### config.mk
export PLATFORM = ihp-sg13g2
export DESIGN_NAME = serial_out
export DESIGN_NICKNAME = d
export VERILOG_FILES = /design/src/rtl/serial_out.sv
export SDC_FILE = /design/constraint.sdc
export NUM_CORES = 1
export LEC_CHECK = 0
export BUFFER_PORTS_ARGS = -buffer_cell sg13g2_buf_2
export CAP_MARGIN = 20
export CORE_MARGIN = 30
export CORE_UTILIZATION = 45
export DETAILED_ROUTE_END_ITERATION = 8
export GPL_TIMING_DRIVEN = 0
export HOLD_SLACK_MARGIN = 0.1
export PLACE_DENSITY_LB_ADDON = 0.1
export RECOVER_POWER = 100
export SLEW_MARGIN = 20
export SYNTH_ARGS = -nofsm -noshare
export SYNTH_HDL_FRONTEND = slang
export SYNTH_SLANG_ARGS = --single-unit
### constraint.sdc
create_clock -name CLK -period 3.4 [get_ports CLK]
set_input_delay 0.34 -clock CLK [delete_from_list [all_inputs] [get_ports CLK]]
set_output_delay 0.34 -clock CLK [all_outputs]
set_load 0.02 [all_outputs]
### src/rtl/serial_out.sv
// serial_out: reads num_words RAM rows and shifts fields 0..feat of each row out one bit per
// accepted cycle over a valid/ready handshake, field 0 first, each field MSB first.
//
// Ports:
//   CLK, RST          clock (rising edge), synchronous active-high reset
//   start             one-cycle request, sampled only while idle
//   feat, num_words   active feature count and row count, latched when start is accepted
//   addr, rd_en       RAM read address / strobe (addr driven while busy)
//   rdata             RAM row, valid the cycle after rd_en
//   ser, ser_valid    serial bit and its valid flag
//   ser_ready         downstream accepts the presented bit this cycle
//   frame_start       high while the first bit of a row is presented
//   busy, done        transfer in progress / one-cycle completion pulse
module serial_out #(
  parameter int unsigned ADDR_WIDTH   = 12,
  parameter int unsigned MAX_FEATURES = 15,
  parameter int unsigned LENGTH       = 16,
  parameter int unsigned DATA_WIDTH   = LENGTH * (MAX_FEATURES + 1)
) (
  input  logic                  CLK,
  input  logic                  RST,
  input  logic                  start,
  input  logic [3:0]            feat,
  input  logic [ADDR_WIDTH-1:0] num_words,
  output logic [ADDR_WIDTH-1:0] addr,
  output logic                  rd_en,
  input  logic [DATA_WIDTH-1:0] rdata,
  output logic                  ser,
  output logic                  ser_valid,
  input  logic                  ser_ready,
  output logic                  frame_start,
  output logic                  busy,
  output logic                  done
);

  typedef enum logic [2:0] {StIdle, StFetch, StLoad, StShift, StDone} state_e;

  state_e                r_state, w_state_next;
  logic [3:0]            r_feat;
  logic [ADDR_WIDTH-1:0] r_num;
  logic [ADDR_WIDTH-1:0] r_idx;
  logic [DATA_WIDTH-1:0] r_shift;
  logic [8:0]            r_bit_cnt;
  logic                  r_first;

  logic                  w_accept;
  logic                  w_last;
  logic                  w_more;
  logic [8:0]            w_row_bits;
  logic [DATA_WIDTH-1:0] w_row_ordered;

  assign w_accept   = (r_state == StShift) && ser_ready;
  assign w_last     = w_accept && (r_bit_cnt == 9'd1);
  // One extra bit so the compare stays correct when r_idx is all ones.
  assign w_more     = ({1'b0, r_idx} + 1'b1) < {1'b0, r_num};
  assign w_row_bits = 9'((32'(r_feat) + 32'd1) * LENGTH);

  // Place field 0 at the top of the shift register so a left shift yields field 0 first,
  // MSB first, then ascending fields.
  always_comb begin
    w_row_ordered = '0;
    for (int k = 0; k < int'(MAX_FEATURES + 1); k++) begin
      w_row_ordered[DATA_WIDTH - 1 - k * LENGTH -: LENGTH] = rdata[k * LENGTH +: LENGTH];
    end
  end

  // State register.
  always_ff @(posedge CLK) begin
    if (RST) r_state <= StIdle;
    else     r_state <= w_state_next;
  end

  // Next-state logic.
  always_comb begin
    w_state_next = r_state;
    unique case (r_state)
      StIdle:  if (start) w_state_next = (num_words != '0) ? StFetch : StDone;
      StFetch: w_state_next = StLoad;
      StLoad:  w_state_next = StShift;
      StShift: if (w_last) w_state_next = w_more ? StFetch : StDone;
      StDone:  w_state_next = StIdle;
      default: w_state_next = StIdle;
    endcase
  end

  // Outputs.
  always_comb begin
    addr        = '0;
    rd_en       = 1'b0;
    ser         = 1'b0;
    ser_valid   = 1'b0;
    frame_start = 1'b0;
    busy        = 1'b0;
    done        = 1'b0;
    unique case (r_state)
      StFetch: begin
        addr  = r_idx;
        rd_en = 1'b1;
        busy  = 1'b1;
      end
      StLoad: begin
        addr = r_idx;
        busy = 1'b1;
      end
      StShift: begin
        addr        = r_idx;
        busy        = 1'b1;
        ser_valid   = 1'b1;
        ser         = r_shift[DATA_WIDTH-1];
        frame_start = r_first;
      end
      StDone:  done = 1'b1;
      default: ;
    endcase
  end

  // Datapath: latched request, word index, row shift register and bit counter.
  always_ff @(posedge CLK) begin
    if (RST) begin
      r_feat    <= '0;
      r_num     <= '0;
      r_idx     <= '0;
      r_shift   <= '0;
      r_bit_cnt <= '0;
      r_first   <= 1'b0;
    end else begin
      unique case (r_state)
        StIdle: begin
          if (start) begin
            r_feat <= feat;
            r_num  <= num_words;
            r_idx  <= '0;
          end
        end
        StLoad: begin
          r_shift   <= w_row_ordered;
          r_bit_cnt <= w_row_bits;
          r_first   <= 1'b1;
        end
        StShift: begin
          if (w_accept) begin
            r_shift   <= r_shift << 1;
            r_bit_cnt <= r_bit_cnt - 9'd1;
            r_first   <= 1'b0;
          end
          if (w_last && w_more) r_idx <= r_idx + 1'b1;
        end
        default: ;
      endcase
    end
  end

endmodule

==> results of run 1 <==
worst min path at each step:
stage	end	startpoint	slack, ps
2_1_floorplan	r_num[6]$_SDFFE_PP0P_	r_num[6]$_SDFFE_PP0P_	280
6_report	r_feat[0]$_SDFFE_PP0P_	feat[0]	200
5_1_grt	r_num[2]$_SDFFE_PP0P_	num_words[2]	160
3_3_place_gp	r_num[6]$_SDFFE_PP0P_	r_num[6]$_SDFFE_PP0P_	290
3_5_place_dp	r_shift[57]$_SDFFE_PP0P_	r_shift[57]$_SDFFE_PP0P_	300
4_1_cts	r_feat[0]$_SDFFE_PP0P_	feat[0]	160
per-stage QoR:
step / util / worst slack [ps] / hold slack, ps / std cells
2_1_floorplan: - / 1760 / 278 / 2370
3_3_place_gp: 0.529 / 1580 / 291 / 2662
3_5_place_dp: 0.546 / 1080 / 296 / 2819
5_1_grt: 0.577 / 276 / 160 / 2873
6_report: 0.577 / 613 / 198 / 2873
4_1_cts: 0.579 / 708 / 164 / 2870
cells in the final DEF (no fill, tap or decap), drive strengths merged:
master / count
tiehi: 297
or4: 1
a21oi: 545
nand3: 9
dfrbpq: 297
dlygate4sd2: 1
nor4: 7
nand3b: 2
mux2: 3
buf: 700
and2: 12
o21ai: 27
nand4: 8
nand2b: 10
and3: 5
and4: 3
xor2: 3
nor3: 26
a22oi: 9
a21o: 16
nor2: 291
inv: 18
nand2: 556
a221oi: 9
nor2b: 12
xnor2: 3
or2: 3
cell type report:
class | count | area share
clock buffer | 50 | 0.0556
tie | 297 | 0.0579
clock inverter | 1 | 0.000146
buffer | 199 | 0.0456
sequential | 297 | 0.391
inverter | 17 | 0.00248
multi-input combinational | 1560 | 0.346
timing repair buffer | 452 | 0.101
Yosys cell counts (2+ instances only):
| cell type | instances |
|---|---|
| nor2b_2 | 2 |
| nor4_1 | 6 |
| buf_16 | 3 |
| buf_2 | 19 |
| nor3_1 | 25 |
| inv_1 | 16 |
| xor2_1 | 3 |
| a21oi_1 | 543 |
| nand3b_1 | 2 |
| or2_1 | 3 |
| dfrbpq_1 | 297 |
| a21o_1 | 16 |
| and3_1 | 5 |
| buf_4 | 9 |
| nor2b_1 | 10 |
| nand3_1 | 9 |
| a21oi_2 | 2 |
| nor2_1 | 291 |
| nand2_1 | 555 |
| a221oi_1 | 9 |
| a22oi_1 | 9 |
| nand4_1 | 8 |
| buf_8 | 7 |
| buf_1 | 161 |
| nand2b_1 | 10 |
| and2_1 | 12 |
| o21ai_1 | 27 |
| xnor2_1 | 3 |
| mux2_1 | 3 |
| and4_1 | 3 |
power breakdown:
group	total, mW	internal (mW)	switching (mW)
sequential	5.51	5.36	0.147
clock	3.01	1.94	1.06
combinational	1.74	0.612	1.13
total	10.3	7.91	2.34
worst min-delay path, cell delays in order:
cell	delay, ps
buf_2	60
nand2_1	30
a21oi_1	50
logic make-up after synthesis:
family / share of synthesized area
and+or+nand+nor: 0.243
AOI/OAI and AO/OA: 0.192
DFF: 0.496
buffers and inverters: 0.0636
xor gates and xnor gates: 0.00297
muxes: 0.00186
other: 0.000247
registers in the layout (all words and copies together) (netlist names):
signal     cells
r_bit_cnt      9
r_state        3
r_num         12
r_idx         12
r_feat         4
r_shift      256
r_first        1
per-layer routing:
layer	wire, um	share of wire	vias to the layer above	track usage
Metal1	-	-	8386	-
Metal2	37100	0.52	7029	0.226
Metal3	32700	0.46	313	0.152
Metal4	1930	0.027	0	0.00125
Metal5	0	0	-	0
==> impl_metrics.env, run 1 <==
export IMPL_finalSetupViolations=0
export IMPL_synth_top_flop_cell="dfrbpq_1"
export IMPL_cts_sinks=297
export IMPL_finalNetCount=3147
export IMPL_core_area_sq_um=64600
export IMPL_cp_slowest_stage_delay_ps=240
export IMPL_syn_area_per_cell_sq_um=14.1
export IMPL_slew_headroom=0.860
export IMPL_r2r_setup_slack_ps=960
export IMPL_worstPathMaxFanout=8
export IMPL_powerDensity_nw_per_um2=275
export IMPL_critical_path_required_ps=3060
export IMPL_drv_slew=0
export IMPL_grt_pass1_vias=16126
export IMPL_wl_um=71800
export IMPL_cts_tree="built"
export IMPL_grt_overflow=0
export IMPL_rsz0062_at_grt="no"
export IMPL_die_y_um=315
export IMPL_vias=15728
export IMPL_fillCellCount=3665
export IMPL_synth_seq_cells=297
export IMPL_rr_startpoint="r_state[1]$_SDFFE_PP0P_"
export IMPL_drc=0
export IMPL_slowest_stage="buf_1"
export IMPL_clk_pin_slew_ps=30
export IMPL_worst_path_buf_inv=9
export IMPL_synth_seq_area_share=0.496
export IMPL_antenna_cells=0
export IMPL_drtIter0Drc=836
export IMPL_design_area_sq_um=37200
export IMPL_num_rows=67
export IMPL_gp_congestion=0.558
export IMPL_tightestPinTransition_ps=351
export IMPL_cts_root_buffer="buf_8"
export IMPL_taps=0
export IMPL_drive_gt1_frac=0.123
export IMPL_htree_levels=3
export IMPL_finalHoldViolCount=0
export IMPL_placedInstanceArea_sq_um=35300
export IMPL_max_cap_viol_count=0
export IMPL_hold_class="in -> reg"
export IMPL_die_area_sq_um=99400
export IMPL_regArea_sq_um=14500
export IMPL_cts_hold_buf=0
export IMPL_crit_chain="buf_1 -> nor2b_1 -> nand2_1 -> inv_1 -> buf_1 -> buf_1 -> buf_2 -> buf_1 -> buf_1 -> buf_1 -> and2_1 -> buf_1"
export IMPL_status="finished clean"
export IMPL_ys_types=36
export IMPL_syn_inst=2074
export IMPL_dp_hpwl_um=58300
export IMPL_grt_first_pass_wirelength_um=109000
export IMPL_start_kind="flip-flop"
export IMPL_min_period_ps=2790
export IMPL_pin_count=294
export IMPL_grt_total_usage=0.0929
export IMPL_critPathMostFrequentCell="buf_1"
export IMPL_start_util=0.454
export IMPL_grt_max_degree=11
export IMPL_antenna_found_initial=0
export IMPL_wl_per_cell_um=25.0
export IMPL_reg2reg_to="r_num[7]$_SDFFE_PP0P_"
export IMPL_path_depth=12
export IMPL_end_kind="output pin"
export IMPL_dr_pass1_iters=5
export IMPL_leakagePower_nw=1880
export IMPL_clk_latency_ps=320
export IMPL_startpoint="r_state[1]$_SDFFE_PP0P_"
export IMPL_ant_nets=0
export IMPL_die_w_um=315
export IMPL_synth_area_leader_cell="dfrbpq_1"
export IMPL_yosysTopAreaCellShare=0.496
export IMPL_hold_path_depth=3
export IMPL_netlist_area_sq_um=29300
export IMPL_fin_crit_sh=0.820
export IMPL_cts_max_path_buffers=3
export IMPL_ys_top_cells_by_area="dfrbpq_1 50%, a21oi_1 17%, nand2_1 14%, nor2_1 7.2%, buf_1 4.0%"
export IMPL_cp_top_family="buffers and inverters"
export IMPL_endpoint="ser"
export IMPL_portBuffers=292
export IMPL_finalPower_mw=10.3
export IMPL_worstSetupPathType="reg -> out"
export IMPL_ys_warn_count=1
export IMPL_finalSetupTns_ps=0
export IMPL_worst_clock_skew_ps=9.37
export IMPL_drv_fanout=0
export IMPL_ir_worst_vdd_mv=7.61
export IMPL_reg2reg_depth=16
export IMPL_crit_arrival_ps=2450
export IMPL_cts_buffers=47
export IMPL_area_growth_pct=27.0
export IMPL_vias_per_cell=5.47
export IMPL_ctsResizeCount=0
export IMPL_post_cts_setup_buffers=0
export IMPL_multiInputGateArea_sq_um=12900
export IMPL_fmax_ghz=0.359
Note: power is estimated with default switching activity, not from simulation.
==> inputs of run 2 (changes only) <==
==> constraint.sdc (replaced) <==
create_clock -name CLK -period 2.8 [get_ports CLK]
set_input_delay 0.28 -clock CLK [delete_from_list [all_inputs] [get_ports CLK]]
set_output_delay 0.28 -clock CLK [all_outputs]
set_load 0.02 [all_outputs]
==> run 2 against run 1 <==
Global-route usage did not move; sequential share of layout area is 0.059 points lower; worst setup slack got worse by 290 ps; clock-buffer cell count stayed put; routed wire length hardly changed; highest routed layer is now Metal5; worst hold slack got worse by 61 ps; power grew 22%; cell area up 0.15%; sequential power rose by 21%; clock power grew 21%; first-iteration DRC count down 1.6%; utilization up 0.087 points.
==> impl_metrics.env, run 2 (synthesis results as in run 1) <==
export IMPL_critPathMostFrequentCell="buf_2"
export IMPL_drive_gt1_frac=0.124
export IMPL_layout_commonest_cell="nand2_1"
export IMPL_top_register="r_shift"
export IMPL_fmax_ghz=0.404
export IMPL_rr_startpoint="r_idx[4]$_SDFFE_PP0P_"
export IMPL_worstSetupPathType="reg -> out"
export IMPL_finalNetCount=3148
export IMPL_post_cts_setup_buffers=0
export IMPL_grt_total_usage=0.0929
export IMPL_grt_first_pass_wirelength_um=109000
export IMPL_fillCellCount=3662
export IMPL_mostFrequentLayoutCells="556 x nand2_1, 544 x a21oi_1, 349 x buf_1"
export IMPL_finalSetupViolations=0
export IMPL_vias=15779
export IMPL_worst_clock_skew_ps=9.09
export IMPL_core_area_sq_um=64600
export IMPL_drv_slew=0
export IMPL_status="finished clean"
export IMPL_tightestPinTransition_ps=324
export IMPL_cts_root_buffer="buf_8"
export IMPL_reg_top3="r_shift x256, r_idx x12, r_num x12"
export IMPL_cts_buffers=47
export IMPL_portBuffers=292
export IMPL_grt_pass1_vias=16126
export IMPL_htree_levels=3
export IMPL_crit_chain="buf_2 -> nor2b_2 -> nand2_1 -> inv_2 -> buf_16 -> buf_1 -> buf_2 -> buf_1 -> buf_1 -> buf_2 -> and2_1 -> buf_2"
export IMPL_hold_class="in -> reg"
export IMPL_die_y_um=315
export IMPL_final_cells=2874
export IMPL_rsz0062_at_grt="no"
export IMPL_cts_max_path_buffers=3
export IMPL_crit_arrival_ps=2200
export IMPL_finish_utilization=0.578
export IMPL_clk_latency_ps=320
export IMPL_end_kind="output pin"
export IMPL_ant_nets=0
export IMPL_leakagePower_nw=1880
export IMPL_antenna_cells=0
export IMPL_grt_overflow=0
export IMPL_place_ws_ps=536
export IMPL_grt_max_degree=11
export IMPL_dr_pass1_iters=5
export IMPL_slew_headroom=0.871
export IMPL_cts_sinks=297
export IMPL_largest_reg_flops=256
export IMPL_antenna_found_initial=0
export IMPL_powerDensity_nw_per_um2=334
export IMPL_num_rows=67
export IMPL_vias_per_cell=5.49
export IMPL_taps=0
export IMPL_start_util=0.454
export IMPL_slowest_stage="buf_1"
export IMPL_layout_setup_ws_ps=323
export IMPL_finalSetupTns_ps=0
export IMPL_drc=0
export IMPL_min_period_ps=2480
export IMPL_critical_path_required_ps=2520
export IMPL_fin_crit_sh=0.885
export IMPL_drv_fanout=0
export IMPL_startpoint="r_state[1]$_SDFFE_PP0P_"
export IMPL_wl_um=71800
export IMPL_area_growth_pct=27.1
export IMPL_r2r_setup_slack_ps=360
export IMPL_finalHoldViolCount=0
export IMPL_wl_per_cell_um=25.0
export IMPL_max_cap_viol_count=0
export IMPL_hp_start="feat[0]"
export IMPL_worstPathMaxFanout=8
export IMPL_worst_path_buf_inv=9
export IMPL_dp_cells=2819
export IMPL_clk_pin_slew_ps=30
export IMPL_start_kind="flip-flop"
export IMPL_cp_slowest_stage_delay_ps=210
export IMPL_die_area_sq_um=99400
export IMPL_drtIter0Drc=823
export IMPL_dp_hpwl_um=58300
export IMPL_die_w_um=315
export IMPL_cp_top_family="buffers and inverters"
export IMPL_pin_count=294
export IMPL_gp_congestion=0.558
export IMPL_ir_worst_vdd_mv=4.33
export IMPL_cts_tree="built"
## run 2: cell type report
class	count	area [sq um]	share of cell area
plain buffers	199	1720	0.0461
clock inverters	1	5.44	0.000146
repair buffers	453	3800	0.102
flip-flops and latches	297	14500	0.390
inverters	17	94.3	0.00253
tie cells	297	2160	0.0578
clock buffers	50	2070	0.0556
multi-input cells	1560	12900	0.346
## run 2: metal layers
metal	vias up	track usage	routed length (um)
Metal1	8393	-	-
Metal4	2	0.00125	1780
Metal2	7084	0.226	37300
Metal3	300	0.152	32700
Metal5	-	0	4
## run 2: worst paths after layout
check	end	cells past startpoint
worst max register to register	r_idx[9]$_SDFFE_PP0P_	15
worst min-delay path	r_feat[0]$_SDFFE_PP0P_	3
worst max-delay path	frame_start	12
worst min register to register	r_shift[107]$_SDFFE_PP0P_	2
## run 2: where the power goes
part           internal (mW)  switching [mW]
Sequential              6.51           0.178
Combinational          0.757            1.37
Clock                   2.36            1.29
## run 2: worst register-to-register path, stage by stage (launching register included)
cell,delay (ps)
dfrbpq_1,160
dlygate4sd3_1,360
buf_1,150
and3_1,140
buf_1,110
nand3_1,90
buf_1,140
a21o_1,140
a221oi_1,140
buf_1,170
nor3_1,70
a21oi_1,80
buf_1,120
buf_1,240
a21oi_1,80
a21o_1,120
## run 2: what timing repair did
item | 4_1_cts | 5_1_grt
resized for setup | 0 | 1
hold buffers | 0 | 1
hold endpoints to repair | 0 | 1
setup endpoints to repair | 0 | 1
## run 2: stage by stage
step	hold WS (ps)	total power, mW	area, sq um
final	136	12.5	37300
after global routing	104	13.0	37300
after CTS	104	12.5	37400
after detailed placement	296	8.88	35300
after global placement	291	8.66	34100
after floorplan	278	8.05	31500
==> inputs of run 3 (changes only) <==
--- a/config.mk
+++ b/config.mk
@@ -12,7 +12,7 @@
 export DETAILED_ROUTE_END_ITERATION = 8
 export GPL_TIMING_DRIVEN = 0
 export HOLD_SLACK_MARGIN = 0.1
-export PLACE_DENSITY_LB_ADDON = 0.1
+export PLACE_DENSITY_LB_ADDON = 0.12
 export RECOVER_POWER = 100
 export SLEW_MARGIN = 20
 export SYNTH_ARGS = -nofsm -noshare
==> run 3 against run 2 <==
Global-route usage about the same; fmax down 5.1%; utilization about the same; largest cell class unchanged.
==> impl_metrics.env, run 3 (synthesis results as in run 1) <==
export IMPL_clk_pin_slew_ps=30
export IMPL_place_ws_ps=580
export IMPL_start_kind="flip-flop"
export IMPL_grt_max_degree=11
export IMPL_layout_setup_ws_ps=189
export IMPL_die_area_sq_um=99400
export IMPL_layout_commonest_cell="nand2_1"
export IMPL_clk_latency_ps=310
export IMPL_worstSetupPathType="reg -> reg"
export IMPL_hold_class="in -> reg"
export IMPL_cts_root_buffer="buf_8"
export IMPL_mostFrequentLayoutCells="555 x nand2_1, 545 x a21oi_1, 351 x buf_1"
export IMPL_cts_sinks=297
export IMPL_taps=0
export IMPL_fin_crit_sh=0.933
export IMPL_vias_per_cell=5.42
export IMPL_die_w_um=315
export IMPL_design_area_sq_um=37300
export IMPL_end_kind="flip-flop"
export IMPL_finalHoldViolCount=0
export IMPL_max_cap_viol_count=0
export IMPL_crit_arrival_ps=2810
export IMPL_ctsResizeCount=0
export IMPL_wl_per_cell_um=24.9
export IMPL_gp_congestion=0.561
export IMPL_critical_path_required_ps=3000
export IMPL_drive_gt1_frac=0.123
export IMPL_rsz0062_at_grt="no"
export IMPL_antenna_found_initial=0
export IMPL_leakagePower_nw=1860
export IMPL_cts_max_path_buffers=3
export IMPL_wl_um=71500
export IMPL_worst_clock_skew_ps=8.87
export IMPL_drv_slew=0
export IMPL_slew_headroom=0.867
export IMPL_ant_nets=0
export IMPL_portBuffers=292
export IMPL_vias=15564
export IMPL_drc=0
export IMPL_drv_fanout=0
export IMPL_status="finished clean"
export IMPL_num_rows=67
export IMPL_placedInstanceArea_sq_um=35300
export IMPL_holdWs_ps=137
export IMPL_finish_utilization=0.578
export IMPL_worstPathMaxFanout=8
export IMPL_grt_first_pass_wirelength_um=109000
export IMPL_post_cts_setup_buffers=0
export IMPL_powerDensity_nw_per_um2=334
export IMPL_largest_reg_flops=256
export IMPL_area_growth_pct=27.1
export IMPL_cts_tree="built"
export IMPL_tightestPinTransition_ps=333
export IMPL_core_area_sq_um=64600
export IMPL_fmax_ghz=0.383
export IMPL_grt_pass1_vias=16030
export IMPL_cts_buffers=47
export IMPL_htree_levels=3
export IMPL_finalNetCount=3148
export IMPL_start_util=0.454
export IMPL_die_y_um=315
export IMPL_finalSetupTns_ps=0
export IMPL_fillCellCount=3748
export IMPL_finalSetupViolations=0
export IMPL_dp_hpwl_um=58200
export IMPL_reg_top3="r_shift x256, r_idx x12, r_num x12"
export IMPL_grt_total_usage=0.0930
export IMPL_min_period_ps=2610
export IMPL_dr_pass1_iters=7
export IMPL_antenna_cells=0
export IMPL_ir_worst_vdd_mv=24.3
export IMPL_grt_overflow=0
export IMPL_pin_count=294
export IMPL_top_register="r_shift"
export IMPL_drtIter0Drc=805
==> run 3: worst max-delay path, cell delays in order (launching register included) <==
cell and delay (ps):
dfrbpq_1 170, dlygate4sd3_1 370, buf_1 160, and3_1 160, buf_4 100, nand3_1 80
buf_1 130, a21o_1 130, a221oi_1 160, buf_1 160, a21oi_1 90, a21oi_1 270
nor2b_1 170, buf_1 190, a21o_1 160
==> run 3: stage by stage <==
step | instances | power, mW
2_1_floorplan | 2370 | 8.05
3_3_place_gp | 2662 | 8.66
3_5_place_dp | 2821 | 8.88
4_1_cts | 2872 | 12.5
5_1_grt | 2874 | 13.0
6_report | 2874 | 12.4
==> run 3: timing repair <==
item / 4_1_cts / 5_1_grt
setup endpoints to repair: 0 / 0
hold buffers: 0 / 1
hold endpoints to repair: 0 / 1
==> run 3: worst paths after layout <==
check / startpoint / to / slack (ps) / cells after the start
worst min-delay path: feat[0] / r_feat[0]$_SDFFE_PP0P_ / 140 / 3
worst max-delay path: r_idx[4]$_SDFFE_PP0P_ / r_idx[10]$_SDFFE_PP0P_ / 190 / 14
worst min register to register: r_num[6]$_SDFFE_PP0P_ / r_num[6]$_SDFFE_PP0P_ / 300 / 2
worst max register to register: r_idx[4]$_SDFFE_PP0P_ / r_idx[10]$_SDFFE_PP0P_ / 190 / 14
==> run 3: metal layers <==
layer / part of all wire / global-route usage / routed length (um) / vias to the layer above
Metal1: - / - / - / 8383
Metal2: 0.52 / 0.226 / 37400 / 6961
Metal3: 0.46 / 0.153 / 33100 / 218
Metal4: 0.014 / 0.000172 / 976 / 2
Metal5: 0.00017 / 0 / 12 / -
==> run 3: area by class of cell <==
class                      instances  area, sq um  area share
inverter                          17         94.3     0.00253
tie                              297         2160      0.0578
clock buffer                      50         2070      0.0556
multi-input combinational       1560        12900       0.346
sequential                       297        14500       0.390
clock inverter                     1         5.44    0.000146
timing repair buffer             453         3790       0.102
buffer                           199         1710      0.0459
==> run 3: report_power, final <==
group          internal, mW  total (mW)  switching [mW]
clock                  2.36        3.64            1.28
sequential             6.51        6.69           0.177
combinational         0.746        2.11            1.37
total                  9.61        12.4            2.82
